[src/rtl/set_mode_controller.sv]
// Front-panel sequencer for the clock/calendar datapath: turns mode/set/up/down buttons into
// edit-state selection, single-cycle up/down pulses with hold-to-repeat, timeout and blink.
module set_mode_controller #(
  parameter int unsigned HOLD_CYCLES    = 50_000_000,
  parameter int unsigned REPEAT_CYCLES  = 10_000_000,
  parameter int unsigned TIMEOUT_CYCLES = 500_000_000,
  parameter int unsigned BLINK_CYCLES   = 12_500_000
) (
  input  logic       clk,
  input  logic       rst_n,
  input  logic       btn_mode,
  input  logic       btn_set,
  input  logic       btn_up,
  input  logic       btn_down,
  output logic       mode_time,
  output logic       manual_set,
  output logic [2:0] select_item,
  output logic       up,
  output logic       down,
  output logic       blink
);

  localparam int unsigned RptMax = (HOLD_CYCLES > REPEAT_CYCLES) ? HOLD_CYCLES : REPEAT_CYCLES;
  localparam int unsigned RptW   = $clog2(RptMax + 1);
  localparam int unsigned IdleW  = $clog2(TIMEOUT_CYCLES + 1);
  localparam int unsigned BlinkW = $clog2(BLINK_CYCLES + 1);

  // Encoding equals the select_item code so the state register drives the output directly.
  typedef enum logic [2:0] {
    StRun  = 3'b000,
    StSec  = 3'b001,
    StMin  = 3'b010,
    StHour = 3'b011,
    StDay  = 3'b100,
    StMon  = 3'b101,
    StYear = 3'b110
  } state_e;

  state_e             state_q, state_d;
  logic               mode_q, mode_d;
  logic               manual_q, manual_d;
  logic               up_q, up_d;
  logic               down_q, down_d;
  logic               blink_q, blink_d;
  logic               prev_mode_q, prev_set_q, prev_up_q, prev_down_q, both_q;
  logic               rpt_active_q, rpt_active_d;
  logic               rpt_phase_q, rpt_phase_d;
  logic [RptW-1:0]    rpt_cnt_q, rpt_cnt_d, rpt_target;
  logic [IdleW-1:0]   idle_cnt_q, idle_cnt_d;
  logic [BlinkW-1:0]  blink_cnt_q, blink_cnt_d;

  logic mode_press, set_press, up_press, down_press, both, any_btn, in_set, pulse;

  assign mode_press = btn_mode & ~prev_mode_q;
  assign set_press  = btn_set & ~prev_set_q;
  assign both       = btn_up & btn_down;
  // A button left alone after a two-button overlap counts as a fresh press.
  assign up_press   = btn_up & ~btn_down & (~prev_up_q | both_q);
  assign down_press = btn_down & ~btn_up & (~prev_down_q | both_q);
  assign any_btn    = btn_mode | btn_set | btn_up | btn_down;
  assign in_set     = (state_q != StRun);
  assign rpt_target = rpt_phase_q ? RptW'(REPEAT_CYCLES) : RptW'(HOLD_CYCLES);

  always_comb begin
    state_d      = state_q;
    mode_d       = mode_q;
    up_d         = 1'b0;
    down_d       = 1'b0;
    pulse        = 1'b0;
    rpt_active_d = rpt_active_q;
    rpt_phase_d  = rpt_phase_q;
    rpt_cnt_d    = rpt_cnt_q;
    idle_cnt_d   = idle_cnt_q;
    blink_d      = blink_q;
    blink_cnt_d  = blink_cnt_q;

    if (mode_press || set_press || !in_set || both || !(btn_up || btn_down)) begin
      rpt_active_d = 1'b0;
      rpt_phase_d  = 1'b0;
      rpt_cnt_d    = '0;
    end

    if (mode_press) begin
      if (in_set) state_d = StRun;
      else        mode_d  = ~mode_q;
    end else if (set_press) begin
      case (state_q)
        StRun:   state_d = mode_q ? StDay : StHour;
        StHour:  state_d = StMin;
        StMin:   state_d = StSec;
        StDay:   state_d = StMon;
        StMon:   state_d = StYear;
        default: state_d = StRun;
      endcase
    end else if (in_set && !both && (btn_up || btn_down)) begin
      if (up_press || down_press) begin
        pulse        = 1'b1;
        up_d         = up_press;
        down_d       = down_press;
        rpt_active_d = 1'b1;
        rpt_phase_d  = 1'b0;
        rpt_cnt_d    = '0;
      end else if (rpt_active_q) begin
        if (rpt_cnt_q < rpt_target) rpt_cnt_d = rpt_cnt_q + 1'b1;
        if (rpt_cnt_d == rpt_target) begin
          pulse       = 1'b1;
          up_d        = btn_up;
          down_d      = btn_down;
          rpt_phase_d = 1'b1;
          rpt_cnt_d   = '0;
        end
      end
    end

    if (!in_set || any_btn) begin
      idle_cnt_d = '0;
    end else begin
      if (idle_cnt_q < IdleW'(TIMEOUT_CYCLES)) idle_cnt_d = idle_cnt_q + 1'b1;
      if (idle_cnt_d == IdleW'(TIMEOUT_CYCLES)) begin
        state_d    = StRun;
        idle_cnt_d = '0;
      end
    end

    manual_d = (state_d != StRun);

    if (state_d == StRun) begin
      blink_d     = 1'b0;
      blink_cnt_d = '0;
    end else if ((state_d != state_q) || pulse) begin
      blink_d     = 1'b1;
      blink_cnt_d = '0;
    end else begin
      blink_cnt_d = blink_cnt_q + 1'b1;
      if (blink_cnt_d == BlinkW'(BLINK_CYCLES)) begin
        blink_d     = ~blink_q;
        blink_cnt_d = '0;
      end
    end
  end

  always_ff @(posedge clk or negedge rst_n) begin
    if (!rst_n) begin
      state_q      <= StRun;
      mode_q       <= 1'b0;
      manual_q     <= 1'b0;
      up_q         <= 1'b0;
      down_q       <= 1'b0;
      blink_q      <= 1'b0;
      prev_mode_q  <= 1'b1;
      prev_set_q   <= 1'b1;
      prev_up_q    <= 1'b1;
      prev_down_q  <= 1'b1;
      both_q       <= 1'b0;
      rpt_active_q <= 1'b0;
      rpt_phase_q  <= 1'b0;
      rpt_cnt_q    <= '0;
      idle_cnt_q   <= '0;
      blink_cnt_q  <= '0;
    end else begin
      state_q      <= state_d;
      mode_q       <= mode_d;
      manual_q     <= manual_d;
      up_q         <= up_d;
      down_q       <= down_d;
      blink_q      <= blink_d;
      prev_mode_q  <= btn_mode;
      prev_set_q   <= btn_set;
      prev_up_q    <= btn_up;
      prev_down_q  <= btn_down;
      both_q       <= both;
      rpt_active_q <= rpt_active_d;
      rpt_phase_q  <= rpt_phase_d;
      rpt_cnt_q    <= rpt_cnt_d;
      idle_cnt_q   <= idle_cnt_d;
      blink_cnt_q  <= blink_cnt_d;
    end
  end

  assign mode_time   = mode_q;
  assign manual_set  = manual_q;
  assign select_item = state_q;
  assign up          = up_q;
  assign down        = down_q;
  assign blink       = blink_q;

endmodule
[config.mk]
export PLATFORM = ihp-sg13g2
export DESIGN_NAME = set_mode_controller
export DESIGN_NICKNAME = d
export VERILOG_FILES = /design/src/rtl/set_mode_controller.sv
export SDC_FILE = /design/constraint.sdc
export NUM_CORES = 1
export LEC_CHECK = 0
export ABC_AREA = 1
export ABC_CLOCK_PERIOD_IN_PS = 2300
export BUFFER_PORTS_ARGS = -buffer_cell sg13g2_buf_2
export CAP_MARGIN = 0
export CORE_ASPECT_RATIO = 0.5
export CORE_UTILIZATION = 50
export DETAILED_ROUTE_END_ITERATION = 8
export PLACE_DENSITY = 0.67
export SLEW_MARGIN = 10
export SYNTH_ARGS = -nofsm -noshare
export SYNTH_HDL_FRONTEND = slang
export SYNTH_SLANG_ARGS = --single-unit
[constraint.sdc]
create_clock -name clk -period 2.3 [get_ports clk]
set_input_delay 0.345 -clock clk [delete_from_list [all_inputs] [get_ports clk]]
set_output_delay 0.345 -clock clk [all_outputs]
set_load 0.01 [all_outputs]
==> results of run 1 <==
flip-flops by register name (all words and copies together) (netlist names), 3 cells and up:
signal and flops:
rpt_cnt_q 26, blink_cnt_q 24, idle_cnt_q 29, select_item 3
power breakdown:
| group | switching (W) | internal [W] |
|---|---|---|
| combinational | 0.000228 | 0.000174 |
| clock | 0.000535 | 0.00110 |
| sequential | 0.0000212 | 0.00228 |
worst max-delay path, delay by kind of cell, from the launching register on:
family	cells	cell delay, ps
xor gates and xnor gates	1	120
buffers and inverters	24	1660
and+or+nand+nor	9	550
DFF	1	190
path summary, 6_finish.rpt:
path | startpoint | end | slack (ps) | cells past startpoint
setup / recovery | idle_cnt_q[13]$_DFF_PN0_ | idle_cnt_q[0]$_DFF_PN0_ | -340 | 34
hold / removal | btn_up | both_q$_DFF_PN0_ | 210 | 3
setup reg to reg | idle_cnt_q[13]$_DFF_PN0_ | idle_cnt_q[0]$_DFF_PN0_ | -340 | 34
hold reg to reg | blink_cnt_q[20]$_DFF_PN0_ | blink_cnt_q[20]$_DFF_PN0_ | 320 | 2
max in group asynchronous | rst_n | rpt_cnt_q[22]$_DFF_PN0_ | 1480 | 3
min in group asynchronous | rst_n | idle_cnt_q[28]$_DFF_PN0_ | 260 | 1
layer usage:
metal / up-vias / wire length, um
Metal1: 3323 / -
Metal2: 2836 / 12400
Metal3: 247 / 9290
Metal4: 0 / 1340
Metal5: - / 0
layout by cell type, fill, tap and decap left out, types with 2 or more instances in the layout:
cell type / n
dfrbpq_1: 87
o21ai_1: 20
nand2b_2: 2
and3_1: 4
or2_1: 2
nor2_2: 23
nor3_1: 20
nor4_2: 3
dfrbpq_2: 7
nor3_2: 22
a21oi_1: 29
buf_16: 16
nand4_1: 14
buf_2: 28
nand2_2: 44
nor4_1: 5
nor2b_2: 10
xnor2_1: 18
xor2_1: 8
a22oi_1: 4
and2_1: 3
inv_4: 2
a21oi_2: 20
inv_1: 85
nand3_1: 46
nor2b_1: 30
inv_2: 4
buf_1: 320
nand2b_1: 19
buf_4: 5
buf_8: 12
nand2_1: 156
nor2_1: 85
through the flow:
step	hold slack (ps)	setup TNS (ps)	setup WS, ps	utilization
floorplan	244	-674	-79.2	-
global placement	302	-3620	-176	0.621
detailed placement	302	-4470	-243	0.621
CTS	194	-1600	-102	0.684
global route	192	-12340	-576	0.719
finish	210	-2450	-338	0.719
cell type report:
type | instances | area [um^2]
clock buffer | 29 | 836
clock inverter | 2 | 10.9
fill | 935 | 5620
inverter | 89 | 503
multi-input combinational | 589 | 5590
sequential | 94 | 4620
timing repair buffer | 352 | 2820
what timing repair did:
action	CTS	global route
resized for setup	50	84
hold buffers	0	0
setup buffers	19	51
pin swaps	20	25
endpoints found under the setup margin	43	50
kinds of logic (layout without fill, tap and decap cells):
kind of cell              count (synthesis)  after routing
and+or+nand+nor                         489            489
buffers and inverters                   110            472
AOI/OAI and AO/OA                        74             74
DFF                                      94             94
xor gates and xnor gates                 26             26
==> impl_metrics.ini, run 1 <==
[cells_and_area]
drive_gt1_frac = 0.171
final_nets = 1149
design_area_um2 = 14400
antenna_cells = 0
finalNonFillerCells = 1155
area_growth_pct = 38.3

[setup_path]
worstSetupPathType = reg -> reg
crit_fanout = 5
crit_arrival_ps = 2820
startpoint_type = flip-flop
cp-end-kind = flip-flop
slowest_stage = dfrbpq_1
critPathMostFrequentCell = buf_1
worstPathRequired_ps = 2480
slowest_delay_ps = 190

[floorplanning]
initial_core_util = 0.520
die_x_um = 239
die-area_um2 = 32700
ios = 14
row_count = 26
coreArea_um2 = 20000
die_h_um = 137
num_tap_cells = 0

[placement]
place_inst = 1059
routabilityCongestion = 0.459
io_buffers = 13
dp_hpwl_um = 16200
place_area_um2 = 12400

[yosys]
synthMuxAreaShare = 0
ys.flop_type = dfrbpq_1
yosys-top-cells-count = nand2_1 (192), nor2_1 (106), dfrbpq_1 (94)
syn-instance-count = 793
synth_fp_nets = 799
yosys_warnings = 1
yosysMostFrequentCell = nand2_1
syn_area_per_cell_um2 = 13.1
yosysUniqueCellTypes = 32
ys_seq_area_frac = 0.443
ys_ff_latch = 94
synth_compound_area_frac = 0.0663
synth_top_area_cell = dfrbpq_1
synth_comb_area_leader = simple AND/OR/NAND/NOR gates
synthXorXnorAreaFrac = 0.0363
netlist_area_um2 = 10400
synth_top_cells_by_area = dfrbpq_1 (44%), nand2_1 (13%), nor2_1 (7.4%)
yosys.area_share.simple = 0.390
synth_top_area_share = 0.443

[global_route]
grt_util_metal4 = 0.00147
grt_busiest_layer = Metal2
metal2_usage = 0.235
gr-total-overflow = 0
use_metal3 = 0.140
grt_usage = 0.0913
grt_antenna_before_repair = 0
grt_pass1_wl_um = 36100
grt_pass1_vias = 6124
grt_start_max_net_pins = 17

[power_and_ir_drop]
power_w = 0.00434
p_per_area_nw_per_um2 = 302
p_leak_nw = 442
peakVddDrop_mv = 5.61

[timing]
finalSetupViolCount = 29
worstMarginPinSlew_ps = 262
min_period_ps = 2640
fmax_mhz = 379
maxSlewHeadroom = 0.895
fin_skew_ps = 8.12
drv_slew = 0
drv_fanout = 1
hold_viol = 0
fin_crit_sh = 1.15
finalWorstSetupSlack_ps = -338
grt_setup_unrepaired = yes

[routing]
drt_pass1_iterations = 5
drc = 0
wl_per_cell_um = 19.9
dr_total_vias = 6406
ant_nets = 0
drt-total-wl_um = 23000
drt-initial-drc-count = 456
vias_per_cell = 5.55

[hold_path]
hp-class = in -> reg

[cts]
clock_latency_ps = 300
cts_tree = done
cts.sinks = 94
cts_buffer_depth = 2
clk_pin_slew_worst_paths_ps = 30
htree_num_levels = 4
cts_buffers = 17
cts-root-buf = buf_8

[run_status]
status = finished, violations left
violations = fanout limit, setup timing

[run]
max_cap_violations = 0
(Power assumes the default switching activity.)
==> run 2: changes to the inputs <==
CORE_UTILIZATION = 45   (was 50)
PLACE_DENSITY = 0.6   (was 0.67)
==> impl_metrics.ini, run 2 (synthesis gave the netlist of run 1 again) <==
[run_status]
status = finished, violations left
violations = fanout limit, setup timing

[power_and_ir_drop]
p_seq_frac = 0.530
p_switching_w = 0.000771
p_clk_frac = 0.377
power_w = 0.00433
p_leak_nw = 593
peakVddDrop_mv = 7.66
p_per_area_nw_per_um2 = 302
p_comb_frac = 0.093
p_int_w = 0.00356
switching_share = 0.178

[setup_path]
crit_fanout = 4
critPathMostFrequentCell = buf_1
rrSetupSlack_ps = -330
rr_endpoint = idle_cnt_q[22]$_DFF_PN0_
cp-end-kind = flip-flop
crit_arrival_ps = 2810
r2r_cells = 29
slowest_delay_ps = 190
rr_startpoint = idle_cnt_q[3]$_DFF_PN0_
worstPathRequired_ps = 2480
worstSetupPathType = reg -> reg
startpoint_type = flip-flop
slowest_stage = dfrbpq_2

[routing]
drc = 0
drt_pass1_iterations = 4
drt-total-wl_um = 21700
ant_nets = 0
vias_per_cell = 5.29
wl_per_cell_um = 18.8
drt-initial-drc-count = 362
dr_total_vias = 6112

[cells_and_area]
final_cell_mix = buf_1 (320), nand2_1 (159), nor2_1 (90)
final_nets = 1150
largest_register_ff_count = 29
reg_top3 = idle_cnt_q: 29 flops, rpt_cnt_q: 26 flops, blink_cnt_q: 24 flops
fillers = 1254
area_growth_pct = 37.7
final_common_cell = buf_1
antenna_cells = 0
design_area_um2 = 14300
finalNonFillerCells = 1156
drive_gt1_frac = 0.166
top_register = idle_cnt_q

[timing]
maxSlewHeadroom = 0.896
finalSetupViolCount = 29
worstMarginPinSlew_ps = 260
hold_viol = 0
grt_setup_unrepaired = yes
finalWorstSetupSlack_ps = -332
fin_skew_ps = 8.59
fin_crit_sh = 1.14
tns_ps = -5260
drv_slew = 0
drv_fanout = 1
min_period_ps = 2630
fmax_mhz = 380

[hold_path]
hp-class = in -> reg
hold_end = prev_mode_q$_DFF_PN1_
min_from = btn_mode
hold_depth = 2

[cts]
clock_latency_ps = 300
cts_buffer_depth = 2
cts_buffers = 17
clk_pin_slew_worst_paths_ps = 30
cts-root-buf = buf_8
htree_num_levels = 4
cts.sinks = 94
cts_tree = done

[global_route]
grt_antenna_before_repair = 0
grt_pass1_vias = 5960
grt_start_max_net_pins = 17
grt_usage = 0.0826
grt_pass1_wl_um = 34700
gr-total-overflow = 0

[floorplanning]
row_count = 28
ios = 14
die_x_um = 250
die-area_um2 = 35600
initial_core_util = 0.458
die_h_um = 142
num_tap_cells = 0
coreArea_um2 = 22700

[placement]
io_buffers = 13
routabilityCongestion = 0.449
place_inst = 1071
place_area_um2 = 12500
place_ws_ps = -343
dp_hpwl_um = 16000

[run]
max_cap_violations = 0
-- run 2: layout make-up --
type | count | area (um^2) | share of cell area
inverters | 89 | 501 | 0.0350
multi-input cells | 589 | 5530 | 0.386
repair buffers | 353 | 2810 | 0.197
clock buffers | 29 | 836 | 0.0584
clock inverters | 2 | 10.9 | 0.000760
flip-flops and latches | 94 | 4620 | 0.323
-- run 2: worst max-delay path by stage --
stage,startpoint,endpoint,slack (ps),cells past startpoint
final,idle_cnt_q[3]$_DFF_PN0_,idle_cnt_q[22]$_DFF_PN0_,-330,29
after detailed placement,idle_cnt_q[2]$_DFF_PN0_,blink_cnt_q[11]$_DFF_PN0_,-340,19
after CTS,idle_cnt_q[2]$_DFF_PN0_,blink_cnt_q[5]$_DFF_PN0_,-140,22
after floorplan,rpt_cnt_q[1]$_DFF_PN0_,blink_cnt_q[20]$_DFF_PN0_,-80,19
after global placement,idle_cnt_q[2]$_DFF_PN0_,blink_cnt_q[5]$_DFF_PN0_,-270,19
after global routing,idle_cnt_q[3]$_DFF_PN0_,idle_cnt_q[22]$_DFF_PN0_,-520,29
-- run 2: power groups by stage --
stage / Sequential [W] / Combinational [W] / Clock, W
3_5_place_dp: 0.00232 / 0.000349 / 0
2_1_floorplan: 0.00233 / 0.000174 / 0
3_3_place_gp: 0.00232 / 0.000343 / 0
5_1_grt: 0.00230 / 0.000445 / 0.00173
4_1_cts: 0.00230 / 0.000363 / 0.00166
6_report: 0.00230 / 0.000402 / 0.00163
-- run 2: what timing repair did --
| action | 4_1_cts | 5_1_grt |
|---|---|---|
| hold buffers | 0 | 0 |
| pin swaps | 17 | 34 |
| setup buffers | 16 | 39 |
| resized for setup | 30 | 95 |
| setup endpoints to repair | 28 | 51 |
| endpoints found under the hold margin | 0 | 0 |
-- run 2: per-layer routing --
layer / track usage / up-vias / wire length (um)
Metal1: - / 3325 / -
Metal4: 0 / 0 / 867
Metal2: 0.212 / 2650 / 11800
Metal5: 0 / - / 0
Metal3: 0.128 / 137 / 9030
-- run 2: critical path, delay by kind of cell (launching register included) --
| family | cells | cell delay, ps |
|---|---|---|
| flip-flops | 1 | 190 |
| XOR/XNOR | 1 | 120 |
| AND/OR/NAND/NOR | 7 | 720 |
| buffers and inverters | 21 | 1480 |
-- run 2: through the flow --
stage                     hold slack [ps]   util
after floorplan                       244      -
after global placement                300  0.551
after detailed placement              304  0.551
after CTS                             147  0.599
after global routing                  150  0.630
final                                 168  0.630
==> run 3: changes to the inputs <==
ABC_CLOCK_PERIOD_IN_PS = 2720   (was 2300)
PLACE_DENSITY = 0.58   (was 0.6)
clock period = 2.72 ns   (was 2.3 ns; I/O delays follow)
==> impl_metrics.ini, run 3 (synthesis gave the netlist of run 1 again) <==
[run_status]
status = finished, violations left
violations = fanout limit

[setup_path]
cp-end-kind = flip-flop
slowest_delay_ps = 190
cp.depth = 24
worstPathRequired_ps = 2900
crit_family = simple AND/OR/NAND/NOR gates
path_buf_inv = 7
crit_chain = nand2_2 -> nor2_2 -> nand3_1 -> nor3_2 -> nand4_1 -> nor3_2 -> nand3_1 -> nor3_2 -> buf_1 -> nand4_1 -> buf_1 -> nand2b_2 -> inv_2 -> nand3_1 -> nand2_2 -> nand3_1 -> buf_4 -> nand2_2 -> nand2_2 -> nand4_1 -> buf_4 -> buf_8 -> buf_1 -> nor2b_1
crit_arrival_ps = 2770
slowest_stage = dfrbpq_2
worstSetupPathType = reg -> reg
startpoint_type = flip-flop
r2r_cells = 24
crit_fanout = 4

[cts]
cts_buffer_depth = 2
clk_pin_slew_worst_paths_ps = 30
cts-root-buf = buf_8
cts_buffers = 17
clock_latency_ps = 300
cts.sinks = 94
cts_tree = done
htree_num_levels = 4

[routing]
vias_per_cell = 5.78
drc = 0
ant_nets = 0
wl_per_cell_um = 21.1
drt_pass1_iterations = 4
dr_total_vias = 5430
drt-total-wl_um = 19800
drt-initial-drc-count = 329

[floorplanning]
initial_core_util = 0.458
die_x_um = 250
ios = 14
num_tap_cells = 0
coreArea_um2 = 22700
die-area_um2 = 35600
die_h_um = 142
row_count = 28

[timing]
drv_slew = 0
finalSetupViolCount = 0
worstMarginPinSlew_ps = 275
maxSlewHeadroom = 0.890
hold_viol = 0
min_period_ps = 2590
finalWorstSetupSlack_ps = 129
fmax_mhz = 386
tns_ps = 0
fin_skew_ps = 4.68
hold_slack_ps = 241
fin_crit_sh = 0.953
drv_fanout = 1
grt_setup_unrepaired = yes

[power_and_ir_drop]
switching_share = 0.173
peakVddDrop_mv = 6.43
p_clk_frac = 0.367
p_seq_frac = 0.549
p_per_area_nw_per_um2 = 285
p_int_w = 0.00293
p_leak_nw = 688
p_switching_w = 0.000614
p_comb_frac = 0.084

[cells_and_area]
final_cell_mix = nand2_1 (183), buf_1 (113), nor2_1 (97)
design_area_um2 = 12400
reg_top3 = idle_cnt_q: 29 flops, rpt_cnt_q: 26 flops, blink_cnt_q: 24 flops
final_nets = 945
antenna_cells = 0
drive_gt1_frac = 0.130
largest_register_ff_count = 29
top_register = idle_cnt_q
area_growth_pct = 19.6
final_common_cell = nand2_1

[placement]
routabilityCongestion = 0.450
dp_hpwl_um = 15200
place_ws_ps = -152
io_buffers = 13
place_area_um2 = 11200

[global_route]
gr-total-overflow = 0
grt_pass1_wl_um = 32000
grt_pass1_vias = 5504
grt_usage = 0.0761
grt_start_max_net_pins = 17
grt_antenna_before_repair = 0

[run]
max_cap_violations = 0

[hold_path]
hp-class = in -> reg
hold_depth = 2
## run 3: cell count changes in the layout (fill, tap and decap cells not counted), sizes merged
cell | before | now
buf | 382 | 165
## run 3: power groups by stage
stage               Clock, W  Combinational [W]  Sequential [W]
finish               0.00130           0.000299         0.00195
global route         0.00139           0.000334         0.00195
CTS                  0.00133           0.000269         0.00195
detailed placement         0           0.000259         0.00197
global placement           0           0.000255         0.00197
floorplan                  0           0.000141         0.00197
## run 3: metrics by stage
step	utilization	total power, W	std cells
3_3_place_gp	0.492	0.00222	889
6_report	0.548	0.00355	939
3_5_place_dp	0.492	0.00223	889
2_1_floorplan	-	0.00211	793
5_1_grt	0.548	0.00367	939
4_1_cts	0.527	0.00355	914
## run 3: layout make-up
type / instances / area, um^2
clock buffer: 17 / 749
clock inverter: 2 / 10.9
fill: 1359 / 10300
inverter: 89 / 492
multi-input combinational: 589 / 5310
sequential: 94 / 4610
timing repair buffer: 148 / 1260
## run 3: path summary, 6_finish.rpt
check / start / end / slack, ps
max in group asynchronous: rst_n / rpt_cnt_q[0]$_DFF_PN0_ / 1640
worst max-delay path: rpt_cnt_q[0]$_DFF_PN0_ / blink_cnt_q[21]$_DFF_PN0_ / 130
worst max register to register: rpt_cnt_q[0]$_DFF_PN0_ / blink_cnt_q[21]$_DFF_PN0_ / 130
min in group asynchronous: rst_n / idle_cnt_q[22]$_DFF_PN0_ / 360
worst min register to register: blink_cnt_q[0]$_DFF_PN0_ / blink_cnt_q[0]$_DFF_PN0_ / 260
worst min-delay path: btn_mode / prev_mode_q$_DFF_PN1_ / 240
## run 3: what timing repair did
action                     CTS  global route
setup buffers                6            25
gates cloned                 0             0
pin swaps                    1            16
hold buffers                 0             0
setup endpoints to repair   15            41
gates resized for setup      0            57
## run 3: worst register-to-register path, delay by kind of cell, from the launching register on
family        cells  stage delay, ps
simple gates     17            1650
buf+inv           7             620
flops             1             190
## run 3: metal layers
layer   vias to the layer above  GRT usage  routed length [um]
Metal5                        -          0                   0
Metal4                        0          0                 580
Metal3                      109      0.127                8880
Metal2                     2427      0.184               10400
Metal1                     2894          -                   -
